Note: the PDK is modified. The flow below ran on IHP SG13G2 with a modified .lib file, in which the cells' delays, pin capacitances and power were randomly rescaled. The results are therefore not those of the original IHP SG13G2. The other PDK files (.lef, .gds, wire RC) are unchanged.

### config.mk
export PLATFORM = ihp-sg13g2
export DESIGN_NAME = serial_sub_ctrl
export DESIGN_NICKNAME = d
export VERILOG_FILES = /design/src/rtl/serial_sub_ctrl.sv
export SDC_FILE = /design/constraint.sdc
export NUM_CORES = 1
export LEC_CHECK = 0
export BUFFER_PORTS_ARGS = -buffer_cell sg13g2_buf_2
export CORE_AREA = 35 35 112 115
export CTS_CLUSTER_SIZE = 4
export DETAILED_ROUTE_END_ITERATION = 12
export DIE_AREA = 0 0 147 150
export LIB_FILES = /design/modified/sg13g2_stdcell_typ_1p20V_25C.lib
export PLACE_DENSITY = 0.77
export SETUP_SLACK_MARGIN = 0.02
export SYNTH_ARGS = -nofsm -noshare
export SYNTH_HDL_FRONTEND = slang
export SYNTH_SLANG_ARGS = --single-unit
### constraint.sdc
create_clock -name clk -period 0.9 [get_ports clk]
set_input_delay 0.225 -clock clk [delete_from_list [all_inputs] [get_ports clk]]
set_output_delay 0.225 -clock clk [all_outputs]
set_load 0.05 [all_outputs]
### src/rtl/serial_sub_ctrl.sv
// Bit-serial A - B controller: one full-subtractor cell and a borrow flop walk
// the operands LSB first, with a start/busy/done handshake around the datapath.
module serial_sub_ctrl #(
  parameter int WIDTH = 8
) (
  input  logic             clk,
  input  logic             rst_n,
  input  logic             start,
  input  logic [WIDTH-1:0] a_in,
  input  logic [WIDTH-1:0] b_in,
  output logic             busy,
  output logic             done,
  output logic [WIDTH-1:0] diff_out,
  output logic             borrow_out
);

  localparam int CW = $clog2(WIDTH + 1);
  localparam logic [CW-1:0] CNT_LAST = CW'(WIDTH - 1);

  localparam logic [1:0] ST_IDLE = 2'd0;
  localparam logic [1:0] ST_RUN  = 2'd1;
  localparam logic [1:0] ST_DONE = 2'd2;

  // Returns {borrow, difference} of x - y.
  function automatic logic [1:0] half_sub(input logic x, input logic y);
    return {~x & y, x ^ y};
  endfunction

  // Two half-subtractor stages with their borrows ORed: {borrow_out, difference}.
  function automatic logic [1:0] full_sub(input logic x, input logic y, input logic bin);
    logic [1:0] h1;
    logic [1:0] h2;
    h1 = half_sub(x, y);
    h2 = half_sub(h1[0], bin);
    return {h1[1] | h2[1], h2[0]};
  endfunction

  logic [1:0]       state_r;
  logic [WIDTH-1:0] a_sr_r;
  logic [WIDTH-1:0] b_sr_r;
  logic [WIDTH-1:0] res_r;
  logic             bor_r;
  logic [CW-1:0]    cnt_r;
  logic             busy_r;
  logic             done_r;
  logic [WIDTH-1:0] diff_r;
  logic             borrow_r;

  logic [1:0]       cell_s;
  logic [WIDTH-1:0] res_nxt_s;
  logic             last_s;

  // Bit cell on the current LSBs and the result word with the new bit at the MSB.
  always_comb begin
    cell_s    = full_sub(a_sr_r[0], b_sr_r[0], bor_r);
    res_nxt_s = (res_r >> 1) | (WIDTH'(cell_s[0]) << (WIDTH - 1));
    last_s    = (cnt_r == CNT_LAST);
  end

  // Control FSM, operand shifters, borrow flop and registered results.
  always_ff @(posedge clk or negedge rst_n) begin
    if (!rst_n) begin
      state_r  <= ST_IDLE;
      a_sr_r   <= '0;
      b_sr_r   <= '0;
      res_r    <= '0;
      bor_r    <= 1'b0;
      cnt_r    <= '0;
      busy_r   <= 1'b0;
      done_r   <= 1'b0;
      diff_r   <= '0;
      borrow_r <= 1'b0;
    end else begin
      case (state_r)
        ST_IDLE: begin
          done_r <= 1'b0;
          if (start) begin
            a_sr_r  <= a_in;
            b_sr_r  <= b_in;
            bor_r   <= 1'b0;
            cnt_r   <= '0;
            busy_r  <= 1'b1;
            state_r <= ST_RUN;
          end else begin
            busy_r  <= 1'b0;
            state_r <= ST_IDLE;
          end
        end
        ST_RUN: begin
          a_sr_r <= a_sr_r >> 1;
          b_sr_r <= b_sr_r >> 1;
          res_r  <= res_nxt_s;
          bor_r  <= cell_s[1];
          cnt_r  <= cnt_r + CW'(1);
          if (last_s) begin
            diff_r   <= res_nxt_s;
            borrow_r <= cell_s[1];
            busy_r   <= 1'b0;
            done_r   <= 1'b1;
            state_r  <= ST_DONE;
          end else begin
            busy_r  <= 1'b1;
            done_r  <= 1'b0;
            state_r <= ST_RUN;
          end
        end
        ST_DONE: begin
          busy_r  <= 1'b0;
          done_r  <= 1'b0;
          state_r <= ST_IDLE;
        end
        default: begin
          busy_r  <= 1'b0;
          done_r  <= 1'b0;
          state_r <= ST_IDLE;
        end
      endcase
    end
  end

  assign busy       = busy_r;
  assign done       = done_r;
  assign diff_out   = diff_r;
  assign borrow_out = borrow_r;

endmodule

### ihp-sg13g2_excerpts/config.mk
# From ihp-sg13g2/config.mk (excerpt)
# The design's config.mk overrides what is set with ?=.
export DONT_USE_CELLS += \
sg13g2_lgcp_1 \
sg13g2_sighold \
sg13g2_slgcp_1 \
sg13g2_dfrbp_2
export IO_PLACER_V ?= Metal2
export IO_PLACER_H ?= Metal3
export CORE_MARGIN ?= 17.5
export PLACE_DENSITY ?= 0.65
export MIN_ROUTING_LAYER    ?= Metal2
export MAX_ROUTING_LAYER    ?= Metal5
### ihp-sg13g2_excerpts/tech.lef
# From ihp-sg13g2/lef/sg13g2_tech.lef (excerpt)
LAYER Metal1
  TYPE ROUTING ;
  DIRECTION HORIZONTAL ;
  PITCH 0.42 ;
  WIDTH 0.16 ;
END Metal1
LAYER Metal2
  TYPE ROUTING ;
  DIRECTION VERTICAL ;
  PITCH 0.48 ;
  WIDTH 0.20 ;
END Metal2
LAYER Metal3
  TYPE ROUTING ;
  DIRECTION HORIZONTAL ;
  PITCH 0.42 ;
  WIDTH 0.20 ;
END Metal3
LAYER Metal4
  TYPE ROUTING ;
  DIRECTION VERTICAL ;
  PITCH 0.48 ;
  WIDTH 0.20 ;
END Metal4
LAYER Metal5
  TYPE ROUTING ;
  DIRECTION HORIZONTAL ;
  PITCH 0.42 ;
  WIDTH 0.20 ;
END Metal5
# From ihp-sg13g2/lef/sg13g2_stdcell.lef (excerpt)
SITE CoreSite
  CLASS CORE ;
  SIZE 0.48 BY 3.78 ;
END CoreSite
### ihp-sg13g2_excerpts/setRC.tcl
# From ihp-sg13g2/setRC.tcl (excerpt)
# Resistance in kohm and capacitance in pF, per um of wire. Final timing uses extracted values instead.
set_layer_rc -layer Metal2 -resistance 2.53519E-03 -capacitance 1.69121E-04
set_layer_rc -layer Metal3 -resistance 1.54329E-03 -capacitance 1.82832E-04
set_layer_rc -layer Metal4 -resistance 6.31424E-04 -capacitance 1.66454E-04
set_layer_rc -layer Metal5 -resistance 6.84051E-04 -capacitance 8.57431E-05
set_wire_rc -signal -resistance 2.07259E-03 -capacitance 1.73072E-04
set_wire_rc -clock -resistance 2.48603E-03 -capacitance 1.44812E-04
### ihp-sg13g2_excerpts/modified/cells.lib
/* Modified .lib (not the original IHP SG13G2 values) */
/* An excerpt, not the whole library; the values are the modified ones that the flow read. Cells:
   for some kinds of gate, the type with the most total area after synthesis of run 1. Some cells of
   the worst setup path after layout of run 1 are included. Some of that path's arcs have their
   delay table, with only the index points near the path's slews and loads. Of an arc's conditions,
   only those that set its delay on the path are kept. Further tables are examples, with their first
   few index points only. Other cells, attributes and tables are omitted. */
/* /design/modified/sg13g2_stdcell_typ_1p20V_25C.lib (modified) */
library (sg13g2_stdcell_typ_1p20V_25C) {
  delay_model : table_lookup;
  capacitive_load_unit (1,pf);
  leakage_power_unit : "1pW";
  time_unit : "1ns";
  voltage_unit : "1V";
  nom_voltage : 1.2;
  power_lut_template (POWER_7x7ds1) {
    variable_1 : input_transition_time;
    variable_2 : total_output_net_capacitance;
  }
  lu_table_template (TIMING_DELAY_7x7ds1) {
    variable_1 : input_net_transition;
    variable_2 : total_output_net_capacitance;
  }
  power_lut_template (passive_POWER_7x1ds1) {
    variable_1 : input_transition_time;
  }
  cell (sg13g2_a22oi_1) {
    area : 10.8486;
    cell_leakage_power : 234.682;
    pin (Y) {
      direction : "output";
      function : "!((A1*A2)+(B1*B2))";
      timing () {
        related_pin : "A1";
        timing_sense : negative_unate;
        timing_type : combinational;
        cell_rise (TIMING_DELAY_7x7ds1) {
          index_1 ("0.0186, 0.0966, 0.174");
          index_2 ("0.001, 0.0234");
          values ( \
            "0.0562383, 0.192972", \
            "0.0853091, 0.22761", \
            "0.102597, 0.256442" \
          );
        }
      }
    }
    pin (A1) {
      direction : "input";
      capacitance : 0.00297947;
    }
    pin (A2) {
      direction : "input";
      capacitance : 0.00297186;
    }
    pin (B1) {
      direction : "input";
      capacitance : 0.00291636;
    }
    pin (B2) {
      direction : "input";
      capacitance : 0.00289477;
    }
  }
  cell (sg13g2_buf_1) {
    area : 7.2576;
    pin (X) {
      direction : "output";
      function : "A";
      timing () {
        related_pin : "A";
        timing_sense : positive_unate;
        timing_type : combinational;
        cell_rise (TIMING_DELAY_7x7ds1) {
          index_1 ("0.0186, 0.0966");
          index_2 ("0.0234, 0.039");
          values ( \
            "0.0738016, 0.10169", \
            "0.0955059, 0.12344" \
          );
        }
      }
    }
    pin (A) {
      direction : "input";
      capacitance : 0.00178808;
    }
  }
  cell (sg13g2_buf_8) {
    area : 23.5872;
    cell_leakage_power : 547.225;
    pin (X) {
      direction : "output";
      function : "A";
    }
    pin (A) {
      direction : "input";
      capacitance : 0.00676697;
    }
  }
  cell (sg13g2_dfrbpq_1) {
    area : 48.9888;
    cell_leakage_power : 684.091;
    pin (Q) {
      direction : "output";
      function : "IQ";
      timing () {
        related_pin : "CLK";
        timing_sense : non_unate;
        timing_type : rising_edge;
        cell_rise (TIMING_DELAY_7x7ds1) {
          index_1 ("0.0186, 0.0966, 0.174");
          index_2 ("0.0234, 0.039");
          values ( \
            "0.170598, 0.203951", \
            "0.199971, 0.233413", \
            "0.219643, 0.253077" \
          );
        }
      }
    }
    pin (CLK) {
      direction : "input";
      capacitance : 0.00315744;
      internal_power () {
        rise_power (passive_POWER_7x1ds1) {
          index_1 ("0.0186, 0.0966");
          values ( \
            "0.0195528, 0.0188691" \
          );
        }
      }
    }
    pin (D) {
      direction : "input";
      capacitance : 0.00161837;
    }
    pin (RESET_B) {
      direction : "input";
      capacitance : 0.00579879;
    }
    ff (IQ,IQN) {
      clear : "RESET_B'";
      clocked_on : "CLK";
      next_state : "D";
    }
  }
  cell (sg13g2_inv_1) {
    area : 5.4432;
    cell_leakage_power : 95.7649;
    pin (Y) {
      direction : "output";
      function : "!(A)";
      timing () {
        related_pin : "A";
        timing_sense : negative_unate;
        timing_type : combinational;
        cell_rise (TIMING_DELAY_7x7ds1) {
          index_1 ("0.0186, 0.0966, 0.174");
          index_2 ("0.001, 0.0234, 0.039");
          values ( \
            "0.0180969, 0.0747093, 0.112761", \
            "0.0350534, 0.112094, 0.151661", \
            "0.0435242, 0.141706, 0.185889" \
          );
        }
      }
    }
    pin (A) {
      direction : "input";
      capacitance : 0.00298215;
    }
  }
  cell (sg13g2_mux2_1) {
    area : 18.144;
    cell_leakage_power : 209.388;
    pin (X) {
      direction : "output";
      function : "(!S*A0)+(S*A1)";
      timing () {
        related_pin : "S";
        timing_sense : negative_unate;
        timing_type : combinational;
        when : "(A0 * !A1)";
        cell_fall (TIMING_DELAY_7x7ds1) {
          index_1 ("0.0186, 0.0966");
          index_2 ("0.001, 0.0234, 0.039");
          values ( \
            "0.0956388, 0.141232, 0.16616", \
            "0.118674, 0.164218, 0.18923" \
          );
        }
      }
      internal_power () {
        related_pin : "S";
        rise_power (POWER_7x7ds1) {
          index_1 ("0.0186, 0.0966, 0.174");
          index_2 ("0.001, 0.0234, 0.039");
          values ( \
            "0.011709, 0.0122, 0.0122355", \
            "0.0115912, 0.0120573, 0.0121326", \
            "0.011551, 0.0119257, 0.0120052" \
          );
        }
      }
    }
    pin (A0) {
      direction : "input";
      capacitance : 0.00258591;
    }
    pin (A1) {
      direction : "input";
      capacitance : 0.00268269;
    }
    pin (S) {
      direction : "input";
      capacitance : 0.00469679;
    }
  }
  cell (sg13g2_nand2_1) {
    area : 7.2576;
    cell_leakage_power : 122.681;
    pin (Y) {
      direction : "output";
      function : "!(A*B)";
    }
    pin (A) {
      direction : "input";
      capacitance : 0.00213559;
    }
    pin (B) {
      direction : "input";
      capacitance : 0.00220381;
    }
  }
  cell (sg13g2_nand3_1) {
    area : 9.072;
    pin (Y) {
      direction : "output";
      function : "!(A*B*C)";
      timing () {
        related_pin : "C";
        timing_sense : negative_unate;
        timing_type : combinational;
        cell_fall (TIMING_DELAY_7x7ds1) {
          index_1 ("0.0186, 0.0966");
          index_2 ("0.001, 0.0234");
          values ( \
            "0.0611517, 0.205989", \
            "0.0886954, 0.239426" \
          );
        }
      }
    }
    pin (A) {
      direction : "input";
      capacitance : 0.00213103;
    }
    pin (B) {
      direction : "input";
      capacitance : 0.00222702;
    }
    pin (C) {
      direction : "input";
      capacitance : 0.00220459;
    }
  }
  cell (sg13g2_nor2_1) {
    area : 7.2576;
    cell_leakage_power : 103.654;
    pin (Y) {
      direction : "output";
      function : "!(A+B)";
    }
    pin (A) {
      direction : "input";
      capacitance : 0.00288865;
    }
    pin (B) {
      direction : "input";
      capacitance : 0.00277311;
    }
  }
  cell (sg13g2_nor3_2) {
    area : 16.3296;
    pin (Y) {
      direction : "output";
      function : "!(A+B+C)";
      timing () {
        related_pin : "B";
        timing_sense : negative_unate;
        timing_type : combinational;
        cell_rise (TIMING_DELAY_7x7ds1) {
          index_1 ("0.0966, 0.174");
          index_2 ("0.001, 0.0468");
          values ( \
            "0.0562235, 0.188047", \
            "0.0653972, 0.204545" \
          );
        }
      }
    }
    pin (A) {
      direction : "input";
      capacitance : 0.00547171;
    }
    pin (B) {
      direction : "input";
      capacitance : 0.00546421;
    }
    pin (C) {
      direction : "input";
      capacitance : 0.00529326;
    }
  }
  cell (sg13g2_o21ai_1) {
    area : 9.072;
    cell_leakage_power : 183.628;
    pin (Y) {
      direction : "output";
      function : "!((A1+A2)*B1)";
      timing () {
        related_pin : "A1";
        timing_sense : negative_unate;
        timing_type : combinational;
        cell_rise (TIMING_DELAY_7x7ds1) {
          index_1 ("0.0186, 0.0966, 0.174");
          index_2 ("0.001, 0.0234");
          values ( \
            "0.0561469, 0.187847", \
            "0.0800926, 0.215067", \
            "0.0956626, 0.238363" \
          );
        }
      }
      internal_power () {
        related_pin : "B1";
        rise_power (POWER_7x7ds1) {
          index_1 ("0.0186, 0.0966");
          index_2 ("0.001, 0.0234");
          values ( \
            "0.00208863, 0.002722", \
            "0.00189948, 0.00243091" \
          );
        }
      }
    }
    pin (A1) {
      direction : "input";
      capacitance : 0.00354013;
    }
    pin (A2) {
      direction : "input";
      capacitance : 0.00350763;
    }
    pin (B1) {
      direction : "input";
      capacitance : 0.00337011;
    }
  }
  cell (sg13g2_xnor2_1) {
    area : 14.5152;
    cell_leakage_power : 177.238;
    pin (Y) {
      direction : "output";
      function : "!(A^B)";
      timing () {
        related_pin : "A";
        timing_sense : non_unate;
        timing_type : combinational;
        cell_rise (TIMING_DELAY_7x7ds1) {
          index_1 ("0.0186, 0.0966, 0.174");
          index_2 ("0.001, 0.0234, 0.039");
          values ( \
            "0.0435169, 0.149132, 0.221078", \
            "0.0655502, 0.174866, 0.247103", \
            "0.0792378, 0.197094, 0.269954" \
          );
        }
      }
    }
    pin (A) {
      direction : "input";
      capacitance : 0.00483474;
    }
    pin (B) {
      direction : "input";
      capacitance : 0.00437595;
    }
  }
}
The following results are with the modified .lib, not the original.
The excerpt's cells in the synthesized netlist of run 1
{"cell_type": "dfrbpq_1", "n": 39, "total_area_um2": 1910.6}
{"cell_type": "mux2_1", "n": 34, "total_area_um2": 616.9}
{"cell_type": "o21ai_1", "n": 12, "total_area_um2": 108.9}
{"cell_type": "a22oi_1", "n": 9, "total_area_um2": 97.6}
{"cell_type": "nand2_1", "n": 9, "total_area_um2": 65.3}
{"cell_type": "buf_8", "n": 2, "total_area_um2": 47.2}
{"cell_type": "nor2_1", "n": 4, "total_area_um2": 29.0}
{"cell_type": "xnor2_1", "n": 2, "total_area_um2": 29.0}
{"cell_type": "inv_1", "n": 5, "total_area_um2": 27.2}
{"cell_type": "nand3_1", "n": 2, "total_area_um2": 18.1}
{"cell_type": "nor3_2", "n": 1, "total_area_um2": 16.3}
{"cell_type": "buf_1", "n": 1, "total_area_um2": 7.3}
{"cell_type": "types not in the excerpt (6)", "n": 13, "total_area_um2": 128.8}
{"cell_type": "total", "n": 133, "total_area_um2": 3102.3}

Worst setup path after layout of run 1, arc by arc
With extracted wires. A load is pins plus wire; the timer also models wire resistance, so a delay can differ from the table's value at that load.
{"block": "layout_launch", "path_kind": "register -> register", "launch_clock_arrival_ns": 0.1285}
{"cell_type": "dfrbpq_1", "pins": "CLK->Q", "edges": "rise->rise", "wire_delay_in_ns": 0.0000, "in_slew_ns": 0.0262, "fanout": 7, "load_cap_pF": 0.0269, "arc_delay_ns": 0.1808}
{"cell_type": "nand3_1", "pins": "C->Y", "edges": "rise->fall", "wire_delay_in_ns": 0.0001, "in_slew_ns": 0.0884, "fanout": 3, "load_cap_pF": 0.0164, "arc_delay_ns": 0.1887}
{"cell_type": "nor3_2", "pins": "B->Y", "edges": "fall->rise", "wire_delay_in_ns": 0.0002, "in_slew_ns": 0.1671, "fanout": 2, "load_cap_pF": 0.0048, "arc_delay_ns": 0.0761}
{"cell_type": "buf_1", "pins": "A->X", "edges": "rise->rise", "wire_delay_in_ns": 0.0000, "in_slew_ns": 0.0517, "fanout": 6, "load_cap_pF": 0.0343, "arc_delay_ns": 0.1023}
{"cell_type": "mux2_1", "pins": "S->X", "edges": "rise->fall", "wire_delay_in_ns": 0.0003, "in_slew_ns": 0.0930, "fanout": 1, "load_cap_pF": 0.0039, "arc_delay_ns": 0.1236}
{"block": "layout_path_end", "arrival_time_ns": 0.8005, "required_ns": 0.9418, "slack_ns": 0.1413}

The following results are with the modified .lib, not the original.
==> results of run 1 <==
==> flip-flops by register name, summed over array words and instances (netlist names) <==
| register | count |
|---|---|
| cnt_r | 4 |
| res_r | 7 |
| busy | 1 |
| diff_out | 8 |
| a_sr_r | 8 |
| b_sr_r | 8 |
| done | 1 |
| borrow_out | 1 |
| bor_r | 1 |
==> metrics by stage <==
step	setup WS [ns]	total power, uW	area, sq um
6_report	0.141	9340	3550
5_1_grt	0.102	9610	3550
4_1_cts	0.149	9400	3550
3_5_place_dp	0.150	8380	3400
3_3_place_gp	0.170	8280	3400
2_1_floorplan	0.145	7860	3100
==> final cells by class <==
cell class / count / area (sq um) / area share, %
flip-flops and latches: 39 / 1910 / 53.8
multi-input cells: 82 / 1070 / 30.1
repair buffers: 47 / 397 / 11.2
clock buffers: 10 / 145 / 4.09
inverters: 5 / 27.2 / 0.767
==> worst max-delay path, delay by kind of cell, from the launching register on <==
kind | cells | cell delay (ns)
AND/OR/NAND/NOR | 2 | 0.27
flip-flops | 1 | 0.18
multiplexers | 1 | 0.12
buffers and inverters | 1 | 0.10
==> kinds of logic (layout without fill, tap and decap cells) <==
group / count (synthesis) / in the layout / synth area share [%]
flops: 39 / 39 / 61.6
mux: 34 / 34 / 19.9
compound gates: 24 / 24 / 7.53
simple gates: 21 / 21 / 5.61
buf+inv: 12 / 62 / 3.98
xor+xnor: 3 / 3 / 1.40
==> cells in the final DEF (no fill, tap or decap) <==
cell / count
nand2_1: 9
nand2b_1: 3
a22oi_1: 9
nor3_2: 1
mux2_1: 34
dfrbpq_1: 39
buf_4: 10
nand3_1: 2
nor2b_1: 2
nor2_1: 4
buf_2: 31
o21ai_1: 12
buf_1: 16
inv_1: 5
xnor2_1: 2
a21oi_1: 3
xor2_1: 1
==> routing by layer <==
| metal | vias up | track usage, % | routed length (microns) |
|---|---|---|---|
| Metal1 | 601 | - | - |
| Metal2 | 521 | 8.45 | 2770 |
| Metal3 | 21 | 5.65 | 2490 |
| Metal4 | 0 | 0.0409 | 126 |
| Metal5 | - | 0 | 0 |
==> power groups by stage <==
stage	combinational, uW	sequential [uW]	clock [uW]
3_5_place_dp	2040	6330	0
5_1_grt	2170	6350	1090
6_report	2030	6290	1010
3_3_place_gp	1990	6290	0
2_1_floorplan	1290	6570	0
4_1_cts	2050	6300	1040
==> worst paths after layout <==
path / startpoint / to / slack [ns]
min: diff_out[3] / diff_out[3] / 0.23
max in group asynchronous: rst_n / diff_out[3] / 0.38
max: cnt_r[0] / diff_out[1] / 0.14
min reg2reg: diff_out[3] / diff_out[3] / 0.23
min in group asynchronous: rst_n / a_sr_r[7] / 0.24
max reg2reg: cnt_r[0] / diff_out[1] / 0.14
==> metrics.md, run 1 <==
| Metric | Value |
|---|---|
| I/O Buffers | 29 |
| Clock Latency Late Sink | 0.13 ns |
| Unrepaired setup endpoints after global routing | no |
| Critical Path AT | around 0.80 ns |
| GPL Wtd Cong | slightly below 0.5 |
| Rows | 20 |
| Layout area overhead | 14.4% |
| Post-DP HPWL | about 4300 microns |
| Sequential share of power | around two thirds |
| Max-slew violations | 0 |
| CTS buffer count | 9 |
| Fin Clk Skew | roughly 0.0025 ns |
| Layout Cells excl Fill | 183 |
| Pwr per Cell Area | ~2600 nW/um^2 |
| Synth area leaders | dfrbpq_1, mux2_1, o21ai_1 |
| Max-fanout violation count | 0 |
| Hold slack final | between 0.2 and 0.25 ns |
| Initial antenna violation count | 0 |
| Clock share of power | 10.8% |
| Most common cell in the netlist | dfrbpq_1 |
| Fill cells | about 300 |
| Drc violations | 0 |
| Syn avg cell area | approximately 23 sq um |
| IO Count | 30 |
| FMAX | roughly 1.3 GHz |
| Post-synthesis cell type count | 18 |
| NetSw | approximately 1600 uW |
| Synth top cells by count | dfrbpq_1, mux2_1, o21ai_1, a22oi_1, nand2_1 |
| First DRT Iteration DRCs | 32 |
| Commonest register cell after synthesis | dfrbpq_1 |
| Synth area leader | dfrbpq_1 |
| Nets@finish | about 200 |
| Post-synthesis sequential element count | 39 |
| Gate power share | between 20% and 30% |
| Largest net degree at the start of global routing | 9 |
| CP cell instances | nand3_1 > nor3_2 > buf_1 > mux2_1 |
| Vias in the first global route | 1221 |
| Worst Setup Start Kind | register |
| Top-area cell type share of the netlist area | 61.6% |
| WS Path Type | reg -> reg |
| Worst-path clk slew | ~0.03 ns |
| Vias/cell | about 6.2 |
| Setup-failing EPs final | 0 |
| Warning count from the yosys run | 1 |
| H-tree Lvls | 3 |
| Tightest Pin Transition | 0.167 ns |
| Max Cap Viol | 0 |
| Core Box Area | ~5800 sq um |
| CTS tree | built |
| Setup_tns | 0 ns |
| # Taps | 0 |
| CTS root buf | buf_4 |
| R2R depth | 4 |
| Bufs on Longest Clock Path | 2 |
| Pre-antenna DRT Iters | 5 |
| Overflow after GRT | 0 |
| Placed Cells | about 170 |
| Share of cells above drive strength 1 | approximately 23% |
| Cts hold-fix bufs | 0 |
| Avg WL per Cell | around 29 microns |
| Fin. Hold Viols | 0 |
| Hold Crit Class | reg -> reg |
| Status | completed |
| Total number of vias | 1143 |
| Req. time, crit path | ~0.94 ns |
| Sink Count | 39 |
| Sw frac | about 17% |
| Hold depth | 1 |
| Crit. End Element | register |
| Int Pwr | slightly below 8000 uW |
| Final Cycle Share | between 80 and 90% |
| # diodes | 0 |
| Die area | 22100 sq um |
| Max_slew headroom | approximately 93% |
| Post-CTS Setup Bufs | 0 |
| Mapped Nets | roughly 150 |
| Time the worst path needs with I/O delays and setup | between 0.7 and 0.8 ns |
| GR Util All Layers | between 3 and 4% |
| Crit-path slowest cell | nand3_1 |
| Post-CTS Resized | 0 |
| Post-route ant nets | 0 |
| Mapped cell area | about 3100 sq um |
| Die width | about 150 microns |
| Starting Density | 53.4% |
| First-pass GRT wire length | 8270 microns |
| Util after Layout | 61.1% |
| WL final | 5390 microns |
| Maximum VDD drop | between 0.02 and 0.025 V |
| Seq/Total Area, Yosys | around three fifths |
| Die H | approximately 150 microns |
| CP max FO | 7 |
| Critical Path Max Stage Delay | ~0.19 ns |
| Leak | roughly 0.19 uW |
| Cell count after synthesis | 133 |
Note: power is estimated with default switching activity, not from simulation.
==> run 2: changes to the inputs <==
==> constraint.sdc (replaced) <==
create_clock -name clk -period 0.8 [get_ports clk]
set_input_delay 0.2 -clock clk [delete_from_list [all_inputs] [get_ports clk]]
set_output_delay 0.2 -clock clk [all_outputs]
set_load 0.05 [all_outputs]
The following results are with the modified .lib, not the original.
==> metrics.md, run 2 (synthesis gave the netlist of run 1 again) <==
| Metric | Value |
|---|---|
| Status | completed |
| Setup_tns | 0 ns (unchanged) |
| Overflow after GRT | 0 (unchanged) |
| Pre-antenna DRT Iters | 4 (-1) |
| HP Start | diff_out[4] |
| GR Util All Layers | 3.44% (-0.013 points) |
| Die width | 147 microns (unchanged) |
| Hold depth | 1 (unchanged) |
| CP Launch Point | cnt_r[1] |
| Int Pwr | 8780 uW (+13%) |
| Max-slew violations | 0 (unchanged) |
| Maximum VDD drop | 0.0147 V (-35%) |
| Worst Setup Start Kind | register |
| Leak | 0.186 uW (-0.40%) |
| Fill cells | 287 (-3.0%) |
| Sink Count | 39 (unchanged) |
| Time the worst path needs with I/O delays and setup | 0.734 ns (-0.0249 ns) |
| Instance count on the critical path | 4 (unchanged) |
| Final Cycle Share | 91.7% (+7.4 points) |
| Setup-failing EPs final | 0 (unchanged) |
| # diodes | 0 (unchanged) |
| WL final | 5270 microns (-2.2%) |
| Fin. Hold Viols | 0 (unchanged) |
| Largest net degree at the start of global routing | 9 (unchanged) |
| Die H | 150 microns (unchanged) |
| Pwr per Cell Area | 2930 nW/um^2 (+11%) |
| Critical Path Max Stage Delay | 0.17 ns (-0.02 ns) |
| R2R depth | 4 (unchanged) |
| Avg WL per Cell | 28.5 microns (-3.3%) |
| CP cell instances | nand3_1 > nor3_2 > buf_2 > mux2_1 |
| Clock share of power | 10.8% (about the same) |
| CTS buffer count | 9 (unchanged) |
| Clock Latency Late Sink | 0.13 ns (about the same) |
| Die area | 22100 sq um (unchanged) |
| Max_slew headroom | 93.4% (about the same) |
| Initial antenna violation count | 0 (unchanged) |
| Bufs on Longest Clock Path | 2 (unchanged) |
| Hold Crit Class | reg -> reg |
| Vias in the first global route | 1206 (-1.2%) |
| Max Cap Viol | 0 (unchanged) |
| Share of cells above drive strength 1 | 25.4% (+2.5 points) |
| CTS root buf | buf_4 |
| Worst path bufs/invs | 1 (unchanged) |
| NetSw | 1710 uW (+9.3%) |
| Core Box Area | 5810 sq um (unchanged) |
| CP top delay family | simple AND/OR/NAND/NOR gates |
| Critical Path AT | 0.77 ns (-0.03 ns) |
| Commonest non-fill, non-tap cell in the layout | dfrbpq_1 |
| Post-CTS Setup Bufs | 0 (unchanged) |
| Gate power share | 22.0% (+0.2 points) |
| Post-DP HPWL | 4200 microns (-2.5%) |
| FMAX | 1.36 GHz (+3.4%) |
| # Taps | 0 (unchanged) |
| Post-route ant nets | 0 (unchanged) |
| Unrepaired setup endpoints after global routing | no |
| Rows | 20 (unchanged) |
| Sw frac | 16.3% (-0.45 points) |
| Layout area overhead | 15.3% |
| Fin Clk Skew | 0.00300 ns (+0.000491 ns) |
| Req. time, crit path | 0.84 ns (-0.10 ns) |
| CTS tree | built |
| Total number of vias | 1156 (+1.1%) |
| GPL Wtd Cong | 0.497 (about the same) |
| First DRT Iteration DRCs | 56 (+75%) |
| IO Count | 30 (unchanged) |
| H-tree Lvls | 3 (unchanged) |
| Tightest Pin Transition | 0.165 ns (-0.00171 ns) |
| Util after Layout | 61.6% (+0.47 points) |
| WS Path Type | reg -> reg |
| Vias/cell | 6.25 (about the same) |
| I/O Buffers | 29 (unchanged) |
| CP max FO | 6 (-1) |
| Drc violations | 0 (unchanged) |
| Sequential share of power | 67.2% (-0.2 points) |
| Worst-path clk slew | 0.03 ns (about the same) |
| Worst R2R Setup Slack | 0.07 ns (-0.08 ns) |
| Starting Density | 53.4% (unchanged) |
| Crit. End Element | register |
| Crit-path slowest cell | dfrbpq_1 |
| Crit Reg-Reg Startpoint | cnt_r[1] |
| Max-fanout violation count | 0 (unchanged) |
| First-pass GRT wire length | 8120 microns (-1.8%) |
| Nets@finish | 205 (+0.99%) |
| Most frequent cells in the layout | dfrbpq_1, buf_2, mux2_1 |
## run 2: final timing paths
| kind | endpoint |
|---|---|
| worst max-delay path | borrow_out |
| worst min-delay path | diff_out[4] |
| worst max register to register | borrow_out |
| worst min register to register | diff_out[4] |
| max in group asynchronous | cnt_r[3] |
| min in group asynchronous | b_sr_r[0] |
## run 2: cell type report
class / count / area, sq um / share of cell area, %
sequential: 39 / 1910 / 53.4
multi-input combinational: 82 / 1070 / 30.0
timing repair buffer: 49 / 419 / 11.7
clock buffer: 10 / 145 / 4.06
inverter: 5 / 27.2 / 0.761
## run 2: routing by layer
metal	routed length (microns)	global-route usage, %
Metal4	191	0
Metal3	2500	5.62
Metal2	2580	8.47
Metal5	1	0
## run 2: power groups by stage
stage	clock network [uW]	registers [uW]	logic, uW
finish	1140	7050	2310
global route	1220	7110	2480
CTS	1170	7070	2330
detailed placement	0	7100	2320
global placement	0	7070	2270
floorplan	0	7390	1450
## run 2: timing repair
item                                    CTS  global route
resized for setup                         0             3
endpoints found under the setup margin    0            15
hold buffers                              0             0
## run 2: through the flow
| step | cells | setup slack (ns) | cell area (sq um) | hold WS, ns | power [uW] |
|---|---|---|---|---|---|
| after global placement | 175 | 0.0793 | 3420 | 0.220 | 9340 |
| after global routing | 185 | 0.0234 | 3580 | 0.233 | 10800 |
| after CTS | 185 | 0.0262 | 3570 | 0.230 | 10600 |
| after floorplan | 133 | 0.0451 | 3100 | 0.208 | 8840 |
| final | 185 | 0.0662 | 3580 | 0.227 | 10500 |
| after detailed placement | 175 | 0.0404 | 3420 | 0.225 | 9420 |
==> run 3: changes to the inputs <==
--- a/config.mk
+++ b/config.mk
@@ -6,10 +6,11 @@
 export NUM_CORES = 1
 export LEC_CHECK = 0
 export BUFFER_PORTS_ARGS = -buffer_cell sg13g2_buf_2
-export CORE_AREA = 35 35 112 115
+export CORE_AREA = 20 20 97 100
+export CTS_CLUSTER_DIAMETER = 40
 export CTS_CLUSTER_SIZE = 4
 export DETAILED_ROUTE_END_ITERATION = 12
-export DIE_AREA = 0 0 147 150
+export DIE_AREA = 0 0 117 120
 export LIB_FILES = /design/modified/sg13g2_stdcell_typ_1p20V_25C.lib
 export PLACE_DENSITY = 0.77
 export SETUP_SLACK_MARGIN = 0.02
==> constraint.sdc (replaced) <==
create_clock -name clk -period 0.8 [get_ports clk]
set_input_delay 0.12 -clock clk [delete_from_list [all_inputs] [get_ports clk]]
set_output_delay 0.12 -clock clk [all_outputs]
set_load 0.05 [all_outputs]
The following results are with the modified .lib, not the original.
==> metrics.md, run 3 (synthesis gave the netlist of run 1 again) <==
| Metric | Value |
|---|---|
| Overflow after GRT | 0 (unchanged) |
| Metal4 Usage GRT | 0% (unchanged) |
| Post-CTS Resized | 0 (unchanged) |
| Util after Layout | 61.2% (-0.41 points) |
| Max-fanout violation count | 0 (unchanged) |
| Initial antenna violation count | 0 (unchanged) |
| H-tree Lvls | 3 (unchanged) |
| # Taps | 0 (unchanged) |
| Total number of vias | 1096 (-5.2%) |
| FMAX | 1.41 GHz (+3.6%) |
| Setup-failing EPs final | 0 (unchanged) |
| Metal4 routed WL | 24 microns (-87%) |
| Most frequent cells in the layout | dfrbpq_1, mux2_1, buf_2 |
| GPL Wtd Cong | 0.508 (+2.3%) |
| Nets@finish | 204 (-0.49%) |
| Tightest Pin Transition | 0.161 ns (-0.00479 ns) |
| CP max FO | 8 (+2) |
| Setup_tns | 0 ns (unchanged) |
| WS Path Type | reg -> reg |
| Die area | 14000 sq um (-36%) |
| CP endpoint | a_sr_r[1] |
| GR Util All Layers | 5.07% (+1.6 points) |
| Unrepaired setup endpoints after global routing | no |
| Layout Cells excl Fill | 184 (-0.54%) |
| Leak | 0.187 uW (+0.14%) |
| Hold slack final | 0.145 ns (-0.0822 ns) |
| IO Count | 30 (unchanged) |
| First DRT Iteration DRCs | 54 (-3.6%) |
| CTS buffer count | 9 (unchanged) |
| Metal2 WL | 2570 microns (-0.19%) |
| Max Cap Viol | 0 (unchanged) |
| Die H | 120 microns (-20%) |
| First-pass GRT wire length | 7620 microns (-6.2%) |
| Vias in the first global route | 1175 (-2.6%) |
| Commonest non-fill, non-tap cell in the layout | dfrbpq_1 |
| Vias/cell | 5.96 (-4.7%) |
| Largest net degree at the start of global routing | 9 (unchanged) |
| Worst Setup Start Kind | register |
| Critical Path AT | 0.75 ns (-0.02 ns) |
| Core Box Area | 5810 sq um (unchanged) |
| Time the worst path needs with I/O delays and setup | 0.708 ns (-0.0257 ns) |
| Grt Metal2 use | 13.3% (+4.8 points) |
| Critical R2R Capture | a_sr_r[1] |
| CTS tree | built |
| CTS root buf | buf_4 |
| Crit Reg-Reg Startpoint | busy |
| Status | completed |
| Routed wl Metal3 | 2160 microns (-14%) |
| Fin. Hold Viols | 0 (unchanged) |
| Crit. End Element | register |
| Layout area overhead | 14.5% |
| Final Cycle Share | 88.5% (-3.2 points) |
| Rows | 20 (unchanged) |
| Worst-path clk slew | 0.03 ns (about the same) |
| Cts hold-fix bufs | 0 (unchanged) |
| Req. time, crit path | 0.84 ns (about the same) |
| Grt peak-use layer | Metal2 |
| Fill cells | 290 (+1.0%) |
| Max_slew headroom | 93.6% (+0.19 points) |
| Max-slew violations | 0 (unchanged) |
| Fin Clk Skew | 0.00374 ns (+0.000738 ns) |
| Hold Crit Class | in -> async |
| Placed Cells | 174 (-0.57%) |
| I/O Buffers | 29 (unchanged) |
| Clock Latency Late Sink | 0.13 ns (about the same) |
| Starting Density | 53.4% (unchanged) |
| Die width | 117 microns (-20%) |
| Avg WL per Cell | 25.8 microns (-9.3%) |
| Metal3 Use GR | 7.76% (+2.1 points) |
| Worst R2R Setup Slack | 0.09 ns (+0.03 ns) |
| CP Launch Point | busy |
| Post-route ant nets | 0 (unchanged) |
| Drc violations | 0 (unchanged) |
| Share of cells above drive strength 1 | 21.7% (-3.7 points) |
| R2R depth | 4 (unchanged) |
| WL final | 4750 microns (-9.8%) |
| Bufs on Longest Clock Path | 2 (unchanged) |
| Pre-antenna DRT Iters | 4 (unchanged) |
| Post-DP HPWL | 3700 microns (-12%) |
| # diodes | 0 (unchanged) |
| Final Power | 10500 uW (-0.32%) |
| Post-CTS Setup Bufs | 0 (unchanged) |
| Sink Count | 39 (unchanged) |
| Pwr per Cell Area | 2940 nW/um^2 (+0.34%) |
| Maximum VDD drop | 0.0209 V (+42%) |
-- run 3: layer usage --
layer	share of wire [%]	vias to the layer above
Metal5	0	-
Metal4	0.50	0
Metal3	45	6
Metal2	54	489
Metal1	-	601
-- run 3: worst min path at each step --
stage,cells after the start,from,endpoint,slack (ns)
detailed placement,1,cnt_r[2],cnt_r[2],0.22
floorplan,0,rst_n,a_sr_r[0],0.19
finish,1,rst_n,a_sr_r[7],0.15
CTS,1,rst_n,a_sr_r[7],0.14
global route,1,rst_n,a_sr_r[7],0.14
global placement,2,a_sr_r[6],a_sr_r[6],0.22
-- run 3: area by class of cell --
cell class,count,area (sq um),share of cell area [%]
Clock buffer,10,145,4.09
Inverter,5,27.2,0.766
Multi-Input combinational cell,82,1070,30.1
Sequential cell,39,1910,53.8
Timing Repair Buffer,48,401,11.3
-- run 3: critical path, cell delays in order (launching register included) --
cell	delay, ns
dfrbpq_1	0.17
nand2b_1	0.14
buf_1	0.13
mux2_1	0.10
mux2_1	0.07
-- run 3: through the flow --
| step | setup slack [ns] | cell area [sq um] |
|---|---|---|
| after floorplan | 0.0451 | 3100 |
| after global placement | 0.128 | 3410 |
| after detailed placement | 0.0982 | 3410 |
| after CTS | 0.0874 | 3550 |
| after global routing | 0.0399 | 3550 |
| final | 0.0919 | 3550 |
-- run 3: power by group --
part,switching [uW],internal [uW]
Clock,432,712
Combinational,960,1280
Sequential,324,6740
Total,1720,8740
